This run uses the IHP SG13G2 PDK with a modified .lib file. The gates' delay, capacitance and power values were changed, so the results differ from those of the original IHP SG13G2. The other PDK files (.lef, .gds, wire RC) are unchanged.

**config.mk**
```make
export PLATFORM = ihp-sg13g2
export DESIGN_NAME = sequence_generator_moore
export DESIGN_NICKNAME = d
export VERILOG_FILES = /design/src/rtl/seq_gen_pkg.sv /design/src/rtl/pattern_shifter.sv /design/src/rtl/sequence_generator_moore.sv
export SDC_FILE = /design/constraint.sdc
export NUM_CORES = 1
export LEC_CHECK = 0
export ABC_CLOCK_PERIOD_IN_PS = 1500
export BUFFER_PORTS_ARGS = -buffer_cell sg13g2_buf_2
export CAP_MARGIN = 25
export CELL_PAD_IN_SITES_DETAIL_PLACEMENT = 1
export CELL_PAD_IN_SITES_GLOBAL_PLACEMENT = 2
export CORE_MARGIN = 22
export CORE_UTILIZATION = 37
export CTS_CLUSTER_DIAMETER = 80
export CTS_CLUSTER_SIZE = 6
export DETAILED_ROUTE_END_ITERATION = 12
export HOLD_SLACK_MARGIN = 0.06
export LIB_FILES = /design/modified/sg13g2_stdcell_typ_1p20V_25C.lib
export PLACE_DENSITY = 0.81
export SLEW_MARGIN = 25
export SYNTH_ARGS = -nofsm -noshare
export SYNTH_HDL_FRONTEND = slang
export SYNTH_SLANG_ARGS = --single-unit
```
**constraint.sdc**
```tcl
create_clock -name clk -period 1.5 [get_ports clk]
set_clock_uncertainty 0.05 [all_clocks]
set_input_delay 0.375 -clock clk [delete_from_list [all_inputs] [get_ports clk]]
set_output_delay 0.375 -clock clk [all_outputs]
set_load 0.005 [all_outputs]
```
**src/rtl/seq_gen_pkg.sv**
```systemverilog
// Shared types and helpers for the serial pattern transmitter.
package seq_gen_pkg;

   typedef enum logic [1:0] {
      IDLE  = 2'd0,
      SHIFT = 2'd1,
      GAP   = 2'd2,
      DONE  = 2'd3
   } state_t;

   localparam logic [3:0] DEFAULT_PATTERN = 4'b1010;

   function automatic int unsigned clog2(input int unsigned value);
      int unsigned res;
      res = 0;
      while ((32'd1 << res) < value) res = res + 1;
      return res;
   endfunction

endpackage

```
**src/rtl/pattern_shifter.sv**
```systemverilog
// Pattern register rotated MSB-first plus bit index; rotation restores the pattern after each copy.
module pattern_shifter
   import seq_gen_pkg::*;
#(
   parameter int unsigned PAT_WIDTH = 4
) (
   input  logic                 clk,
   input  logic                 reset,
   input  logic                 load,
   input  logic                 shift,
   input  logic [PAT_WIDTH-1:0] pattern_in,
   output logic                 bit_out,
   output logic                 next_bit,
   output logic                 last_bit
);

   localparam int unsigned IDX_W = clog2(PAT_WIDTH);

   logic [PAT_WIDTH-1:0] pattern;
   logic [IDX_W-1:0]     idx;

   always_ff @(posedge clk or posedge reset) begin
      if (reset) begin
         pattern <= PAT_WIDTH'(DEFAULT_PATTERN);
         idx     <= IDX_W'(PAT_WIDTH - 1);
      end else if (load) begin
         pattern <= pattern_in;
         idx     <= IDX_W'(PAT_WIDTH - 1);
      end else if (shift) begin
         pattern <= {pattern[PAT_WIDTH-2:0], pattern[PAT_WIDTH-1]};
         idx     <= (idx == '0) ? IDX_W'(PAT_WIDTH - 1) : idx - IDX_W'(1);
      end
   end

   // Current bit is the MSB; the bit presented after the next rotation sits just below it.
   assign bit_out  = pattern[PAT_WIDTH-1];
   assign next_bit = pattern[PAT_WIDTH-2];
   assign last_bit = (idx == '0);

endmodule

```
**src/rtl/sequence_generator_moore.sv**
```systemverilog
// Serial pattern transmitter: sends a latched pattern MSB-first, repeated with idle gaps.
module sequence_generator_moore
   import seq_gen_pkg::*;
#(
   parameter int unsigned PAT_WIDTH  = 4,
   parameter int unsigned GAP_CYCLES = 2,
   parameter int unsigned RPT_W      = 8
) (
   input  logic                 clk,
   input  logic                 reset,
   input  logic                 start,
   input  logic [PAT_WIDTH-1:0] pattern_in,
   input  logic [RPT_W-1:0]     repeat_count,
   input  logic                 abort,
   output logic                 data_out,
   output logic                 data_valid,
   output logic                 busy,
   output logic                 done,
   output logic [RPT_W-1:0]     sent_count
);

   localparam int unsigned CMP_W = RPT_W + 1;

   state_t           state;
   logic [RPT_W-1:0] rpt;
   logic             load;
   logic             shift;
   logic             bit_out;
   logic             next_bit;
   logic             last_bit;
   logic             gap_zero;
   logic             final_copy;

   assign load       = (state == IDLE) && start && !abort;
   assign shift      = (state == SHIFT) && !abort;
   assign final_copy = ({1'b0, sent_count} + CMP_W'(1)) == {1'b0, rpt};

   pattern_shifter #(
      .PAT_WIDTH (PAT_WIDTH)
   ) u_shifter (
      .clk        (clk),
      .reset      (reset),
      .load       (load),
      .shift      (shift),
      .pattern_in (pattern_in),
      .bit_out    (bit_out),
      .next_bit   (next_bit),
      .last_bit   (last_bit)
   );

   // Idle-bit counter between copies; loaded on every last bit, only consumed in GAP.
   generate
      if (GAP_CYCLES > 0) begin : g_gap
         localparam int unsigned GAP_W = clog2(GAP_CYCLES + 1);
         logic [GAP_W-1:0] gap_cnt;

         always_ff @(posedge clk or posedge reset) begin
            if (reset) begin
               gap_cnt <= '0;
            end else if (shift && last_bit) begin
               gap_cnt <= GAP_W'(GAP_CYCLES - 1);
            end else if ((state == GAP) && (gap_cnt != '0)) begin
               gap_cnt <= gap_cnt - GAP_W'(1);
            end
         end

         assign gap_zero = (gap_cnt == '0);
      end else begin : g_no_gap
         assign gap_zero = 1'b1;
      end
   endgenerate

   always_ff @(posedge clk or posedge reset) begin
      if (reset) begin
         state      <= IDLE;
         rpt        <= '0;
         data_out   <= 1'b0;
         data_valid <= 1'b0;
         busy       <= 1'b0;
         done       <= 1'b0;
         sent_count <= '0;
      end else if (abort) begin
         state      <= IDLE;
         data_out   <= 1'b0;
         data_valid <= 1'b0;
         busy       <= 1'b0;
         done       <= 1'b0;
      end else begin
         case (state)
            IDLE: begin
               if (start) begin
                  rpt        <= repeat_count;
                  sent_count <= '0;
                  busy       <= 1'b1;
                  if (repeat_count != '0) begin
                     state      <= SHIFT;
                     data_valid <= 1'b1;
                     data_out   <= pattern_in[PAT_WIDTH-1];
                  end else begin
                     state <= DONE;
                     done  <= 1'b1;
                  end
               end
            end
            SHIFT: begin
               if (last_bit) begin
                  if (sent_count != '1) sent_count <= sent_count + RPT_W'(1);
                  if (final_copy) begin
                     state      <= DONE;
                     done       <= 1'b1;
                     data_valid <= 1'b0;
                     data_out   <= 1'b0;
                  end else if (GAP_CYCLES > 0) begin
                     state      <= GAP;
                     data_valid <= 1'b0;
                     data_out   <= 1'b0;
                  end else begin
                     data_out <= next_bit;
                  end
               end else begin
                  data_out <= next_bit;
               end
            end
            GAP: begin
               // Pattern register has rotated back to its original order here.
               if (gap_zero) begin
                  state      <= SHIFT;
                  data_valid <= 1'b1;
                  data_out   <= bit_out;
               end
            end
            DONE: begin
               state <= IDLE;
               done  <= 1'b0;
               busy  <= 1'b0;
            end
            default: state <= IDLE;
         endcase
      end
   end

endmodule

```
**ihp-sg13g2_excerpts/config.mk**
```make
# From ihp-sg13g2/config.mk (excerpt)
# The design's config.mk overrides what is set with ?=.
export DONT_USE_CELLS += \
sg13g2_lgcp_1 \
sg13g2_sighold \
sg13g2_slgcp_1 \
sg13g2_dfrbp_2
export IO_PLACER_V ?= Metal2
export IO_PLACER_H ?= Metal3
export CORE_MARGIN ?= 17.5
export PLACE_DENSITY ?= 0.65
export MIN_ROUTING_LAYER    ?= Metal2
export MAX_ROUTING_LAYER    ?= Metal5
```
**ihp-sg13g2_excerpts/tech.lef**
```lef
# From ihp-sg13g2/lef/sg13g2_tech.lef (excerpt)
LAYER Metal1
  TYPE ROUTING ;
  DIRECTION HORIZONTAL ;
  PITCH 0.42 ;
  WIDTH 0.16 ;
END Metal1
LAYER Metal2
  TYPE ROUTING ;
  DIRECTION VERTICAL ;
  PITCH 0.48 ;
  WIDTH 0.20 ;
END Metal2
LAYER Metal3
  TYPE ROUTING ;
  DIRECTION HORIZONTAL ;
  PITCH 0.42 ;
  WIDTH 0.20 ;
END Metal3
LAYER Metal4
  TYPE ROUTING ;
  DIRECTION VERTICAL ;
  PITCH 0.48 ;
  WIDTH 0.20 ;
END Metal4
LAYER Metal5
  TYPE ROUTING ;
  DIRECTION HORIZONTAL ;
  PITCH 0.42 ;
  WIDTH 0.20 ;
END Metal5
# From ihp-sg13g2/lef/sg13g2_stdcell.lef (excerpt)
SITE CoreSite
  CLASS CORE ;
  SIZE 0.48 BY 3.78 ;
END CoreSite
```
**ihp-sg13g2_excerpts/setRC.tcl**
```tcl
# From ihp-sg13g2/setRC.tcl (excerpt)
# kohm/um and pF/um, for estimates until the routed wires are extracted.
set_layer_rc -layer Metal2 -resistance 2.53519E-03 -capacitance 1.69121E-04
set_layer_rc -layer Metal3 -resistance 1.54329E-03 -capacitance 1.82832E-04
set_layer_rc -layer Metal4 -resistance 6.31424E-04 -capacitance 1.66454E-04
set_layer_rc -layer Metal5 -resistance 6.84051E-04 -capacitance 8.57431E-05
set_wire_rc -signal -resistance 2.07259E-03 -capacitance 1.73072E-04
set_wire_rc -clock -resistance 2.48603E-03 -capacitance 1.44812E-04
```
**ihp-sg13g2_excerpts/modified/cells.lib**
```liberty
/* modified .lib (not the original values) */
/* Excerpt of the modified library that the flow read. It holds, for a selection of cell families,
   the type with the most total area after synthesis (run 1). It also covers part of the worst setup
   path after synthesis (run 1). Delay tables are given for some arcs of that path, cut to the rows
   and columns near its slews and loads. Where several tables fit an arc's edges, the slowest sets
   its delay; tables that set no delay on this path are left out. The other tables are samples, cut
   to their first index points. Everything else is left out. */
/* /design/modified/sg13g2_stdcell_typ_1p20V_25C.lib (modified) */
library (sg13g2_stdcell_typ_1p20V_25C) {
  delay_model : table_lookup;
  capacitive_load_unit (1,pf);
  leakage_power_unit : "1pW";
  time_unit : "1ns";
  voltage_unit : "1V";
  nom_voltage : 1.2;
  power_lut_template (POWER_7x7ds1) {
    variable_1 : input_transition_time;
    variable_2 : total_output_net_capacitance;
  }
  lu_table_template (TIMING_DELAY_7x7ds1) {
    variable_1 : input_net_transition;
    variable_2 : total_output_net_capacitance;
  }
  power_lut_template (passive_POWER_7x1ds1) {
    variable_1 : input_transition_time;
  }
  cell (sg13g2_a21o_1) {
    area : 12.7008;
    pin (X) {
      direction : "output";
      function : "((A1*A2)+B1)";
      max_capacitance : 0.3;
      timing () {
        related_pin : "A2";
        timing_sense : positive_unate;
        timing_type : combinational;
        when : "!B1";
        cell_rise (TIMING_DELAY_7x7ds1) {
          index_1 ("0.0186, 0.0966");
          index_2 ("0.001, 0.0234, 0.039");
          values ( \
            "0.0914662, 0.1677, 0.215118", \
            "0.127344, 0.204036, 0.25145" \
          );
        }
      }
    }
    pin (A1) {
      direction : "input";
      capacitance : 0.00296216;
    }
    pin (A2) {
      direction : "input";
      capacitance : 0.00306;
    }
    pin (B1) {
      direction : "input";
      capacitance : 0.00286848;
    }
  }
  cell (sg13g2_a21oi_1) {
    area : 9.072;
    cell_leakage_power : 69.831;
    pin (Y) {
      direction : "output";
      function : "!((A1*A2)+B1)";
      max_capacitance : 0.3;
    }
    pin (A1) {
      direction : "input";
      capacitance : 0.00328517;
    }
    pin (A2) {
      direction : "input";
      capacitance : 0.00332394;
    }
    pin (B1) {
      direction : "input";
      capacitance : 0.00313734;
    }
  }
  cell (sg13g2_a221oi_1) {
    area : 14.5152;
    pin (Y) {
      direction : "output";
      function : "!((A1*A2)+(B1*B2)+C1)";
      max_capacitance : 0.3;
      timing () {
        related_pin : "A1";
        timing_sense : negative_unate;
        timing_type : combinational;
        when : "(A2 * B1 * !B2 * !C1)";
        cell_rise (TIMING_DELAY_7x7ds1) {
          index_1 ("0.0186, 0.0966");
          index_2 ("0.001, 0.0234");
          values ( \
            "0.115333, 0.331938", \
            "0.145948, 0.364824" \
          );
        }
      }
    }
    pin (A1) {
      direction : "input";
      capacitance : 0.00323354;
    }
    pin (A2) {
      direction : "input";
      capacitance : 0.00327269;
    }
    pin (B1) {
      direction : "input";
      capacitance : 0.00318774;
    }
    pin (B2) {
      direction : "input";
      capacitance : 0.00329244;
    }
    pin (C1) {
      direction : "input";
      capacitance : 0.00311293;
    }
  }
  cell (sg13g2_and2_1) {
    area : 9.072;
    cell_leakage_power : 86.6943;
    pin (X) {
      direction : "output";
      function : "(A*B)";
      max_capacitance : 0.3;
    }
    pin (A) {
      direction : "input";
      capacitance : 0.00211032;
    }
    pin (B) {
      direction : "input";
      capacitance : 0.00210498;
    }
  }
  cell (sg13g2_and3_1) {
    area : 12.7008;
    pin (X) {
      direction : "output";
      function : "(A*B*C)";
      max_capacitance : 0.3;
      timing () {
        related_pin : "A";
        timing_sense : positive_unate;
        timing_type : combinational;
        cell_rise (TIMING_DELAY_7x7ds1) {
          index_1 ("0.0966, 0.174");
          index_2 ("0.001, 0.0234");
          values ( \
            "0.087624, 0.142429", \
            "0.104291, 0.160201" \
          );
        }
      }
    }
    pin (A) {
      direction : "input";
      capacitance : 0.00210465;
    }
    pin (B) {
      direction : "input";
      capacitance : 0.00208696;
    }
    pin (C) {
      direction : "input";
      capacitance : 0.00209366;
    }
  }
  cell (sg13g2_buf_1) {
    area : 7.2576;
    cell_leakage_power : 81.6346;
    pin (X) {
      direction : "output";
      function : "A";
      max_capacitance : 0.3;
      timing () {
        related_pin : "A";
        timing_sense : positive_unate;
        timing_type : combinational;
        cell_rise (TIMING_DELAY_7x7ds1) {
          index_1 ("0.0186, 0.0966, 0.174");
          index_2 ("0.001, 0.0234");
          values ( \
            "0.0452278, 0.104937", \
            "0.0755066, 0.135797", \
            "0.0944471, 0.155409" \
          );
        }
      }
    }
    pin (A) {
      direction : "input";
      capacitance : 0.00271607;
    }
  }
  cell (sg13g2_dfrbpq_1) {
    area : 48.9888;
    cell_leakage_power : 296.099;
    pin (Q) {
      direction : "output";
      function : "IQ";
      max_capacitance : 0.3;
      timing () {
        related_pin : "CLK";
        timing_sense : non_unate;
        timing_type : rising_edge;
        cell_rise (TIMING_DELAY_7x7ds1) {
          index_1 ("0.0186, 0.0966");
          index_2 ("0.001, 0.0234, 0.039");
          values ( \
            "0.181322, 0.257005, 0.307252", \
            "0.224904, 0.301254, 0.351635" \
          );
        }
      }
    }
    pin (CLK) {
      direction : "input";
      capacitance : 0.00240962;
      internal_power () {
        rise_power (passive_POWER_7x1ds1) {
          index_1 ("0.0186, 0.0966");
          values ( \
            "0.00563387, 0.00543685" \
          );
        }
      }
    }
    pin (D) {
      direction : "input";
      capacitance : 0.00123507;
    }
    pin (RESET_B) {
      direction : "input";
      capacitance : 0.00442539;
    }
    ff (IQ,IQN) {
      clear : "RESET_B'";
      clocked_on : "CLK";
      next_state : "D";
    }
  }
  cell (sg13g2_inv_1) {
    area : 5.4432;
    cell_leakage_power : 33.3917;
    pin (Y) {
      direction : "output";
      function : "!(A)";
      max_capacitance : 0.3;
      timing () {
        related_pin : "A";
        timing_sense : negative_unate;
        timing_type : combinational;
        cell_rise (TIMING_DELAY_7x7ds1) {
          index_1 ("0.0186, 0.0966, 0.174");
          index_2 ("0.001, 0.0234");
          values ( \
            "0.0148066, 0.0611258", \
            "0.02868, 0.0917129", \
            "0.0356107, 0.115942" \
          );
        }
      }
    }
    pin (A) {
      direction : "input";
      capacitance : 0.00243733;
    }
  }
  cell (sg13g2_mux2_1) {
    area : 18.144;
    cell_leakage_power : 118.243;
    pin (X) {
      direction : "output";
      function : "(!S*A0)+(S*A1)";
      max_capacitance : 0.3;
      timing () {
        related_pin : "A0";
        timing_sense : positive_unate;
        timing_type : combinational;
        cell_rise (TIMING_DELAY_7x7ds1) {
          index_1 ("0.0186, 0.0966, 0.174");
          index_2 ("0.001, 0.0234");
          values ( \
            "0.0730967, 0.138437", \
            "0.105955, 0.171603", \
            "0.128315, 0.194789" \
          );
        }
      }
      internal_power () {
        related_pin : "S";
        rise_power (POWER_7x7ds1) {
          index_1 ("0.0186, 0.0966");
          index_2 ("0.001, 0.0234, 0.039");
          values ( \
            "0.00499222, 0.00520155, 0.00521668", \
            "0.00494199, 0.0051407, 0.00517282" \
          );
        }
      }
    }
    pin (A0) {
      direction : "input";
      capacitance : 0.00314202;
    }
    pin (A1) {
      direction : "input";
      capacitance : 0.00325961;
    }
    pin (S) {
      direction : "input";
      capacitance : 0.00570685;
    }
  }
  cell (sg13g2_nand2_1) {
    area : 7.2576;
    cell_leakage_power : 47.1224;
    pin (Y) {
      direction : "output";
      function : "!(A*B)";
      max_capacitance : 0.3;
    }
    pin (A) {
      direction : "input";
      capacitance : 0.00227988;
    }
    pin (B) {
      direction : "input";
      capacitance : 0.00235271;
    }
  }
  cell (sg13g2_nand3_1) {
    area : 9.072;
    pin (Y) {
      direction : "output";
      function : "!(A*B*C)";
      max_capacitance : 0.3;
      timing () {
        related_pin : "C";
        timing_sense : negative_unate;
        timing_type : combinational;
        cell_fall (TIMING_DELAY_7x7ds1) {
          index_1 ("0.174, 0.3294, 0.6408");
          index_2 ("0.001, 0.0234, 0.039");
          values ( \
            "0.0938957, 0.235172, 0.324151", \
            "0.115854, 0.277703, 0.371809", \
            "0.144505, 0.348148, 0.453483" \
          );
        }
      }
    }
    pin (A) {
      direction : "input";
      capacitance : 0.00227502;
    }
    pin (B) {
      direction : "input";
      capacitance : 0.0023775;
    }
    pin (C) {
      direction : "input";
      capacitance : 0.00235354;
    }
  }
  cell (sg13g2_nor2_1) {
    area : 7.2576;
    cell_leakage_power : 42.291;
    pin (Y) {
      direction : "output";
      function : "!(A+B)";
      max_capacitance : 0.3;
    }
    pin (A) {
      direction : "input";
      capacitance : 0.00328393;
    }
    pin (B) {
      direction : "input";
      capacitance : 0.00315258;
    }
  }
  cell (sg13g2_nor4_1) {
    area : 10.8864;
    pin (Y) {
      direction : "output";
      function : "!(A+B+C+D)";
      max_capacitance : 0.3;
      timing () {
        related_pin : "A";
        timing_sense : negative_unate;
        timing_type : combinational;
        cell_rise (TIMING_DELAY_7x7ds1) {
          index_1 ("0.0186, 0.0966, 0.174");
          index_2 ("0.001, 0.0234");
          values ( \
            "0.13325, 0.439992", \
            "0.162335, 0.469974", \
            "0.181714, 0.492179" \
          );
        }
      }
    }
    pin (A) {
      direction : "input";
      capacitance : 0.00322569;
    }
    pin (B) {
      direction : "input";
      capacitance : 0.00324324;
    }
    pin (C) {
      direction : "input";
      capacitance : 0.00321012;
    }
    pin (D) {
      direction : "input";
      capacitance : 0.0030592;
    }
  }
  cell (sg13g2_o21ai_1) {
    area : 9.072;
    cell_leakage_power : 102.578;
    pin (Y) {
      direction : "output";
      function : "!((A1+A2)*B1)";
      max_capacitance : 0.3;
      timing () {
        related_pin : "A1";
        timing_sense : negative_unate;
        timing_type : combinational;
        cell_rise (TIMING_DELAY_7x7ds1) {
          index_1 ("0.0186, 0.0966");
          index_2 ("0.001, 0.0234");
          values ( \
            "0.0608258, 0.203501", \
            "0.086767, 0.232989" \
          );
        }
      }
      internal_power () {
        related_pin : "B1";
        rise_power (POWER_7x7ds1) {
          index_1 ("0.0186, 0.0966");
          index_2 ("0.001, 0.0234, 0.039");
          values ( \
            "0.00127734, 0.0016647, 0.00165895", \
            "0.00116167, 0.00148667, 0.00151607" \
          );
        }
      }
    }
    pin (A1) {
      direction : "input";
      capacitance : 0.00367499;
    }
    pin (A2) {
      direction : "input";
      capacitance : 0.00364125;
    }
    pin (B1) {
      direction : "input";
      capacitance : 0.0034985;
    }
  }
  cell (sg13g2_or3_2) {
    area : 14.5152;
    cell_leakage_power : 144.827;
    pin (X) {
      direction : "output";
      function : "(A+B+C)";
      max_capacitance : 0.6;
      timing () {
        related_pin : "A";
        timing_sense : positive_unate;
        timing_type : combinational;
        cell_rise (TIMING_DELAY_7x7ds1) {
          index_1 ("0.0186, 0.0966, 0.174");
          index_2 ("0.001, 0.0468, 0.078");
          values ( \
            "0.0819156, 0.162939, 0.211258", \
            "0.13007, 0.21187, 0.26005", \
            "0.16457, 0.248601, 0.296641" \
          );
        }
      }
    }
    pin (A) {
      direction : "input";
      capacitance : 0.00240469;
    }
    pin (B) {
      direction : "input";
      capacitance : 0.00234503;
    }
    pin (C) {
      direction : "input";
      capacitance : 0.00222894;
    }
  }
  cell (sg13g2_xnor2_1) {
    area : 14.5152;
    cell_leakage_power : 89.5928;
    pin (Y) {
      direction : "output";
      function : "!(A^B)";
      max_capacitance : 0.3;
      timing () {
        related_pin : "A";
        timing_sense : non_unate;
        timing_type : combinational;
        cell_rise (TIMING_DELAY_7x7ds1) {
          index_1 ("0.0186, 0.0966");
          index_2 ("0.001, 0.0234, 0.039");
          values ( \
            "0.0375333, 0.128626, 0.190679", \
            "0.0565371, 0.150822, 0.213127" \
          );
        }
      }
    }
    pin (A) {
      direction : "input";
      capacitance : 0.00579044;
    }
    pin (B) {
      direction : "input";
      capacitance : 0.00524096;
    }
  }
}
```
(results with the modified .lib)
### Word level (Yosys, flattened, before mapping)

Cells that the tools add are included.

* muxes and demuxes: 39
* add/sub/neg operators: 4
* reductions and logical operators: 24
* bitwise gates (word level): 1
* equal/unequal tests: 14

Operators with widths (count)
* $mux 8: 3
* $mux 2: 10
* $mux 1: 18
* $pmux 8 s2: 1
* $ne 3x3->1 const B: 5
* $reduce_and 5->1: 3
* $add 8x1->9 const B: 1
* $eq 9x8->1: 1
* $pmux 1 s3: 3
* $add 8x1->8 const B: 1
* $mux 4: 2
* $ne 8x8->1 const B: 1
* $pmux 2 s4: 1
* $reduce_bool 2->1: 4
* $reduce_bool 4->1: 2
* $reduce_bool 8->1: 1
* $logic_not 2->1: 3
* $reduce_and 3->1: 2
* $logic_and 1x1->1: 5
* $eq 2x2->1 const B: 2
* $ne 2x2->1 const B: 2
* $reduce_and 4->1: 1
* $sub 2x1->2 const B: 2
* $ne 3x2->1 const B: 1
* other kinds (7): 7

* input bits: 16
* bits in registers: 30
* output and inout port bits: 12
* word-level logic and storage cells: 92

### Depth between registers and ports, before layout

Gate-level depths: netlist (run 1).

* word-level depth: 6
* depth in mapped cells: 6
* mapped depth without buffers: 5

### Modules after synthesis

Synthesis (run 1) repeated with hierarchy kept, for this count alone.

* cell total of the unflattened synthesis: 206
* area total of the unflattened synthesis: 3175.1 um^2

By module, submodules not included
* sequence_generator_moore: area an instance 2665.3 um^2, cells each 176, sequential area each 1175.7 um^2, times used 1
* pattern_shifter: area an instance 509.8 um^2, cells each 30, sequential area each 293.9 um^2, times used 1

### Worst setup path after synthesis (run 1)

Ideal clock, no wire load.

* kind: input to register
* start: in repeat_count[7]
* end: reg done
* slack: 0.231 ns
* setup time: 0.137 ns
* cell stages on the path: 5
* data arrival time: 1.082 ns
* required time: 1.313 ns
* path through: nor4_1 -> nand3_1 -> a221oi_1 -> and3_1 -> a21o_1

* word-level cells in the longest chain between the ends: 3

Ends and longest elaborated chain
* start, declared: RTL line sequence_generator_moore.sv:13 `input logic [RPT_W-1:0] repeat_count,`
* $reduce_bool 8->1: RTL line sequence_generator_moore.sv:95 `if (repeat_count != '0) begin`
* $ne 3x3->1 (no source line)
* $reduce_and 5->1 (no source line)
* end signal, assigned: RTL line sequence_generator_moore.sv:87 `done <= 1'b0;`
* end signal, assigned: RTL line sequence_generator_moore.sv:101 `done <= 1'b1;`
* end signal, assigned: RTL line sequence_generator_moore.sv:110 `done <= 1'b1;`
* end, declared: RTL line sequence_generator_moore.sv:18 `output logic done,`

No other way between the ends.
A chain may end at the register's enable or synchronous reset.

### Worst setup path after layout (run 1)

* start: reg sent_count[2]
* end: reg done

* word-level cells in the longest chain between the ends: 4

Ends and longest elaborated chain
* start, declared: RTL line sequence_generator_moore.sv:19 `output logic [RPT_W-1:0] sent_count`
* start signal, assigned: RTL line sequence_generator_moore.sv:107 `if (sent_count != '1) sent_count <= sent_count + RPT_W'(1);`
* $add 8x1->9: RTL line sequence_generator_moore.sv:36 `assign final_copy = ({1'b0, sent_count} + CMP_W'(1)) == {1'b0, rpt};`
* $eq 9x8->1: RTL line sequence_generator_moore.sv:36
* $ne 3x3->1 (no source line)
* $reduce_and 5->1 (no source line)
* end signal, assigned: RTL line sequence_generator_moore.sv:80 `done <= 1'b0;`
* end signal, assigned: RTL line sequence_generator_moore.sv:87
* end signal, assigned: RTL line sequence_generator_moore.sv:101

No other way between the ends.

### Cells and area after synthesis (run 1), for the excerpt's cell types

Cells by type
* dfrbpq_1: count 30, area 1469.7 um^2
* mux2_1: count 13, area 235.9 um^2
* o21ai_1: count 23, area 208.7 um^2
* a21oi_1: count 15, area 136.1 um^2
* nand2_1: count 18, area 130.6 um^2
* nor2_1: count 17, area 123.4 um^2
* nand3_1: count 10, area 90.7 um^2
* inv_1: count 11, area 59.9 um^2
* a21o_1: count 4, area 50.8 um^2
* and2_1: count 5, area 45.4 um^2
* a221oi_1: count 3, area 43.5 um^2
* and3_1: count 3, area 38.1 um^2
* or3_2: count 2, area 29.0 um^2
* xnor2_1: count 2, area 29.0 um^2
* buf_1: count 3, area 21.8 um^2
* nor4_1: count 2, area 21.8 um^2
* types not in the excerpt (13): count 41, area 431.7 um^2
* all cells: count 202, area 3166.0 um^2

### Slew, load and delay along the worst setup path after synthesis (run 1)

Ideal clock, no wire load.

* kind: input to register
* arrival at the input port: 0.3750 ns

Arc by arc
* nor4_1: timing arc A to Y, transitions fall to rise, input transition 0.0000 ns, output load 0.0083 pF, arc delay 0.2258 ns
* nand3_1: timing arc C to Y, transitions rise to fall, input transition 0.2274 ns, output load 0.0033 pF, arc delay 0.1164 ns
* a221oi_1: timing arc A1 to Y, transitions fall to rise, input transition 0.0734 ns, output load 0.0042 pF, arc delay 0.1681 ns
* and3_1: timing arc A to X, transitions rise to rise, input transition 0.1344 ns, output load 0.0031 pF, arc delay 0.1010 ns
* a21o_1: timing arc A2 to X, transitions rise to rise, input transition 0.0255 ns, output load 0.0012 pF, arc delay 0.0954 ns

* data arrival time: 1.0817 ns
* required time: 1.3131 ns
* slack: 0.2313 ns

(results with the modified .lib)
==> impl_metrics.toml, run 1 <==
[grt]
gr-total-overflow = 0
grt_use_total_pct = 5.23
grt_max_degree = 9
grt_first_pass_wirelength_um = 10300
antenna_found_initial = 0
first_global_vias = 1674

[final_layout]
layout_common_cells = "31 x buf_2, 29 x dfrbpq_1, 23 x o21ai_1, 21 x buf_1, 18 x nand2_1"
regArea_sq_um = 1470
fin_util_pct = 44.1
syn2layout_area_growth_pct = 16.5
drive_above_1_share_pct = 17.4
fillers = 605
antenna_cells = 0
layout_commonest_cell = "buf_2"
finalNetCount = 275
multi_input_area_sq_um = 1580

[synth]
synth_nets = 218
synth.distinct_cells = 29
synth-compound-area-share_pct = 15.2
synthesis.area_sq_um = 3170
synthSimpleGateAreaFrac_pct = 25.4
ys_seq_area_share_pct = 46.4
syn_area_per_cell_sq_um = 15.7
muxShareOfSynthArea_pct = 7.45
synth_seq_cells = 30
synth_xor_area_share_pct = 1.83
synth_warnings = 1
synth_cells = 202
synth_comb_area_leader = "simple AND/OR/NAND/NOR gates"

[cts]
cts-root-buf = "buf_4"
cts_resized = 0
cts_tree = "built"
cts_setup_buffers = 0
clk_pin_slew_ps = 30
ctsHoldBuffers = 0
cts-htree-levels = 3
cts-buffers-inserted = 9
cts_max_path_buffers = 2
insertion_delay_ps = 200
cts.sinks = 30

[drt]
wl_um = 6620
dr_wl_metal3_um = 3090
wl_metal2_um = 3500
wl_metal4_um = 23
vias = 1591
drtAntennaViolNets = 0
viasPerCell = 6.14
drtIter0Drc = 71
first_pass_iters = 4
wl_per_cell_um = 25.6
drc = 0

[setup_path]
cp-end-kind = "flop"
worstSetupPathType = "flop to flop"
arrival_ps = 1290
startpoint_type = "flop"
crit_fanout = 5
required_ps = 1510

[placed_design]
place_congestion = 0.489
portBuffers = 27
dp_hpwl_um = 5270

[floorplanning]
die_area_sq_um = 18600
ios = 28
tapCellCount = 0
num_rows = 24
die_w_um = 137
start_util_pct = 37.9
core_area_sq_um = 8360
die_y_um = 137

[timing]
final-hold-violation-count = 0
period_share_pct = 85.0
fmaxAchievable_ghz = 0.784
worst_pin_slew_ps = 263
maxSlewViolCount = 0
rsz0062_at_grt = "no"
setup_viol = 0
slew_headroom_pct = 89.5
setup_tns_ps = 0
period_minus_slack_ps = 1280
fanout_violations = 0

[pwr]
ir_worst_vdd_v = 0.00365
clkPwrFrac_pct = 29.3
p_leak_nw = 133
swShare_pct = 30.4
power_frac_comb_pct = 18.8
sequentialPowerShare_pct = 51.9
power.density_nw_per_um2 = 362
p_sw_mw = 0.406
intPower_mw = 0.930

[hold_path]
min_path_type = "flop to flop"

[status]
status = "completed"

[run]
maxCapViolCount = 0
path summary, 6_finish.rpt:
| check | end | slack (ps) | cells after the start | start |
|---|---|---|---|---|
| worst max register to register | done$_DFFE_PP0P_ | 220 | 6 | sent_count[2]$_DFFE_PP0P_ |
| worst max-delay path | done$_DFFE_PP0P_ | 220 | 6 | sent_count[2]$_DFFE_PP0P_ |
| max in group asynchronous | rpt[1]$_DFFE_PP0P_ | 690 | 4 | reset |
| min in group asynchronous | sent_count[6]$_DFFE_PP0P_ | 380 | 2 | reset |
| worst min-delay path | u_shifter.pattern[1]$_DFFE_PP1P_ | 270 | 2 | u_shifter.pattern[1]$_DFFE_PP1P_ |
| worst min register to register | u_shifter.pattern[1]$_DFFE_PP1P_ | 270 | 2 | u_shifter.pattern[1]$_DFFE_PP1P_ |
cells by family after synthesis:
logic type	Yosys count
buffers and inverters	17
AOI/OAI and AO/OA	49
xor gates and xnor gates	4
muxes	13
DFF	30
and+or+nand+nor	89
synthesized netlist by cell type, drive strengths merged:
| library cell | number | area (sq um) |
|---|---|---|
| xnor2 | 2 | 29.0 |
| nor2 | 17 | 123 |
| a21oi | 15 | 136 |
| a21o | 4 | 50.8 |
| nand2b | 6 | 54.4 |
| inv | 11 | 59.9 |
| nor4 | 2 | 21.8 |
| nor3 | 7 | 63.5 |
| o21ai | 23 | 209 |
| xor2 | 2 | 29.0 |
| or2 | 3 | 27.2 |
| and3 | 3 | 38.1 |
| mux2 | 13 | 236 |
| dfrbpq | 30 | 1470 |
| and2 | 5 | 45.4 |
| nand2 | 19 | 142 |
| a22oi | 4 | 43.4 |
| buf | 6 | 54.4 |
| or3 | 2 | 29.0 |
| nand3 | 10 | 90.7 |
| a221oi | 3 | 43.5 |
| nand3b | 5 | 63.5 |
| and4 | 1 | 14.5 |
| nor2b | 5 | 49.0 |
| nand4 | 4 | 43.5 |
power by group through the flow:
stage,Combinational [mW],Sequential (mW),Clock [mW]
2_1_floorplan,0.159,0.681,0
3_5_place_dp,0.254,0.700,0
6_report,0.251,0.693,0.391
3_3_place_gp,0.249,0.699,0
5_1_grt,0.286,0.708,0.434
4_1_cts,0.256,0.695,0.400
worst max-delay path: stages (launching register included):
cell and delay [ps]:
dfrbpq_2 250, nand3_1 110, or2_1 180, mux2_1 130
a221oi_1 160, buf_1 130, a21o_1 120
area by class of cell:
class,count,share of cell area (%)
clock inverters,2,0.295
flip-flops and latches,30,39.9
repair buffers,52,11.8
inverters,11,1.62
multi-input cells,155,42.9
clock buffers,9,3.54
flip-flops by register name, indices dropped and copies added (netlist names):
signal             cells
rpt                    8
sent_count             8
u_shifter.pattern      4
g_gap.gap_cnt          2
state                  2
u_shifter.idx          2
busy                   1
data_out               1
data_valid             1
done                   1
per-stage QoR:
step / total power, mW / cells / instance area [sq um] / hold WS (ps) / setup slack, ps
CTS: 1.35 / 259 / 3690 / 267 / 134
floorplan: 0.840 / 202 / 3170 / 238 / 231
global placement: 0.948 / 248 / 3550 / 249 / 82.3
global route: 1.43 / 259 / 3690 / 265 / 37.4
finish: 1.34 / 259 / 3690 / 267 / 224
detailed placement: 0.955 / 248 / 3550 / 256 / 63.0
metal layers:
layer	vias up	GRT usage, %	part of all wire [%]
Metal4	2	0	0.35
Metal5	-	0	0.091
Metal2	725	13.0	53
Metal1	852	-	-
Metal3	12	8.46	47
Power figures use the tool's default switching activity.
==> run 2: changes to the inputs <==
--- a/config.mk
+++ b/config.mk
@@ -5,7 +5,7 @@
 export SDC_FILE = /design/constraint.sdc
 export NUM_CORES = 1
 export LEC_CHECK = 0
-export ABC_CLOCK_PERIOD_IN_PS = 1500
+export ABC_CLOCK_PERIOD_IN_PS = 1300
 export BUFFER_PORTS_ARGS = -buffer_cell sg13g2_buf_2
 export CAP_MARGIN = 25
 export CELL_PAD_IN_SITES_DETAIL_PLACEMENT = 1
@@ -17,6 +17,7 @@
 export DETAILED_ROUTE_END_ITERATION = 12
 export HOLD_SLACK_MARGIN = 0.06
 export LIB_FILES = /design/modified/sg13g2_stdcell_typ_1p20V_25C.lib
+export MAX_ROUTING_LAYER = Metal4
 export PLACE_DENSITY = 0.81
 export SLEW_MARGIN = 25
 export SYNTH_ARGS = -nofsm -noshare
==> constraint.sdc (replaced) <==
create_clock -name clk -period 1.3 [get_ports clk]
set_clock_uncertainty 0.05 [all_clocks]
set_input_delay 0.325 -clock clk [delete_from_list [all_inputs] [get_ports clk]]
set_output_delay 0.325 -clock clk [all_outputs]
set_load 0.005 [all_outputs]
(results with the modified .lib)
==> impl_metrics.toml, run 2 (synthesis results as in run 1) <==
[setup_path]
required_ps = 1320
worstSetupPathType = "flop to flop"
startpoint_type = "flop"
crit_fanout = 3
arrival_ps = 1310
cp-end-kind = "flop"

[floorplanning]
start_util_pct = 37.9
die_area_sq_um = 18600
ios = 28
num_rows = 24
die_w_um = 137
core_area_sq_um = 8360
die_y_um = 137
tapCellCount = 0

[cts]
cts_tree = "built"
cts-buffers-inserted = 9
ctsHoldBuffers = 0
cts-htree-levels = 3
clk_pin_slew_ps = 40
cts_max_path_buffers = 2
cts-root-buf = "buf_4"
insertion_delay_ps = 210
cts.sinks = 30

[final_layout]
stdcell_area_sq_um = 3890
finalNetCount = 294
layout_commonest_cell = "buf_2"
layout_common_cells = "35 x buf_2, 32 x buf_1, 26 x dfrbpq_1, 23 x o21ai_1, 18 x nand2_1"
layoutNonFillerInstCount = 278
antenna_cells = 0
drive_above_1_share_pct = 21.2
reg_top3 = "rpt (8), sent_count (8), u_shifter.pattern (4)"
syn2layout_area_growth_pct = 22.9

[pwr]
power.total_mw = 1.57
intPower_mw = 1.09
power_frac_comb_pct = 19.9
clkPwrFrac_pct = 28.7
sequentialPowerShare_pct = 51.4
p_leak_nw = 128
p_sw_mw = 0.480
ir_worst_vdd_v = 0.00356
swShare_pct = 30.6
power.density_nw_per_um2 = 403

[grt]
grt_first_pass_wirelength_um = 11100
grt_use_total_pct = 7.80
gr-total-overflow = 0
grt_max_degree = 9
first_global_vias = 1846
antenna_found_initial = 0

[timing]
rsz0062_at_grt = "yes"
period_share_pct = 98.6
worst_pin_slew_ps = 213
setup_tns_ps = 0
maxSlewViolCount = 0
fmaxAchievable_ghz = 0.780
fanout_violations = 0
final-hold-violation-count = 0
setup_viol = 0
period_minus_slack_ps = 1280
slew_headroom_pct = 91.5

[placed_design]
dp_cells = 265
portBuffers = 27
postPlaceCellArea_sq_um = 3700
place_congestion = 0.610
dp_hpwl_um = 5670

[drt]
wl_um = 7240
first_pass_iters = 4
drc = 0
wl_per_cell_um = 26.0
vias = 1641
viasPerCell = 5.90
drtIter0Drc = 75
drtAntennaViolNets = 0

[hold_path]
min_path_type = "input pin to flop"

[status]
status = "completed"

[run]
maxCapViolCount = 0
## run 2: changes by cell type in the layout (fill, tap and decap cells not counted), sizes merged
cell  before  now
buf       61   80
## run 2: power groups by stage
stage	combinational (mW)	clock [mW]	sequential (mW)
after floorplan	0.184	0	0.786
final	0.312	0.449	0.806
after global placement	0.300	0	0.807
after global routing	0.354	0.502	0.823
after detailed placement	0.309	0	0.811
after CTS	0.311	0.451	0.807
## run 2: critical path, cell delays in order (launching register included)
cell      delay (ps)
dfrbpq_2         250
nand3_1          120
or2_1            170
mux2_1           130
a221oi_1         190
buf_2            140
a21o_1           100
## run 2: per-layer routing
metal / share of wire [%] / wire (um) / up-vias / GRT usage (%)
Metal5: 0 / 0 / - / -
Metal4: 1.1 / 78 / 0 / 0
Metal3: 44 / 3180 / 4 / 9.04
Metal2: 55 / 3980 / 746 / 13.9
Metal1: - / - / 891 / -
## run 2: path summary, 6_finish.rpt
kind | start | end | slack, ps | cells past startpoint
max | sent_count[2]$_DFFE_PP0P_ | done$_DFFE_PP0P_ | 20 | 6
max in group asynchronous | reset | sent_count[3]$_DFFE_PP0P_ | 540 | 3
min in group asynchronous | reset | rpt[0]$_DFFE_PP0P_ | 380 | 2
max reg2reg | sent_count[2]$_DFFE_PP0P_ | done$_DFFE_PP0P_ | 20 | 6
min | pattern_in[2] | u_shifter.pattern[2]$_DFFE_PP0P_ | 230 | 3
min reg2reg | u_shifter.pattern[1]$_DFFE_PP1P_ | u_shifter.pattern[1]$_DFFE_PP1P_ | 260 | 2
## run 2: cell type report
type | count | area [sq um]
fillers | 614 | 4470
inverters | 11 | 59.9
repair buffers | 71 | 617
flip-flops and latches | 30 | 1480
clock inverters | 2 | 10.9
clock buffers | 9 | 131
multi-input cells | 155 | 1600
## run 2: stage by stage
stage | setup slack (ps) | hold slack [ps] | utilization [%]
finish | 17.9 | 232 | 46.5
global route | -61.9 | 216 | 46.5
CTS | 5.62 | 222 | 45.9
detailed placement | -93.1 | 253 | 44.2
global placement | -52.4 | 250 | 44.2
floorplan | 81.3 | 238 | -
## run 2: what timing repair did
action	CTS	global route
gates resized for setup	0	9
setup buffers	0	2
hold endpoints to repair	0	0
setup endpoints to repair	0	9
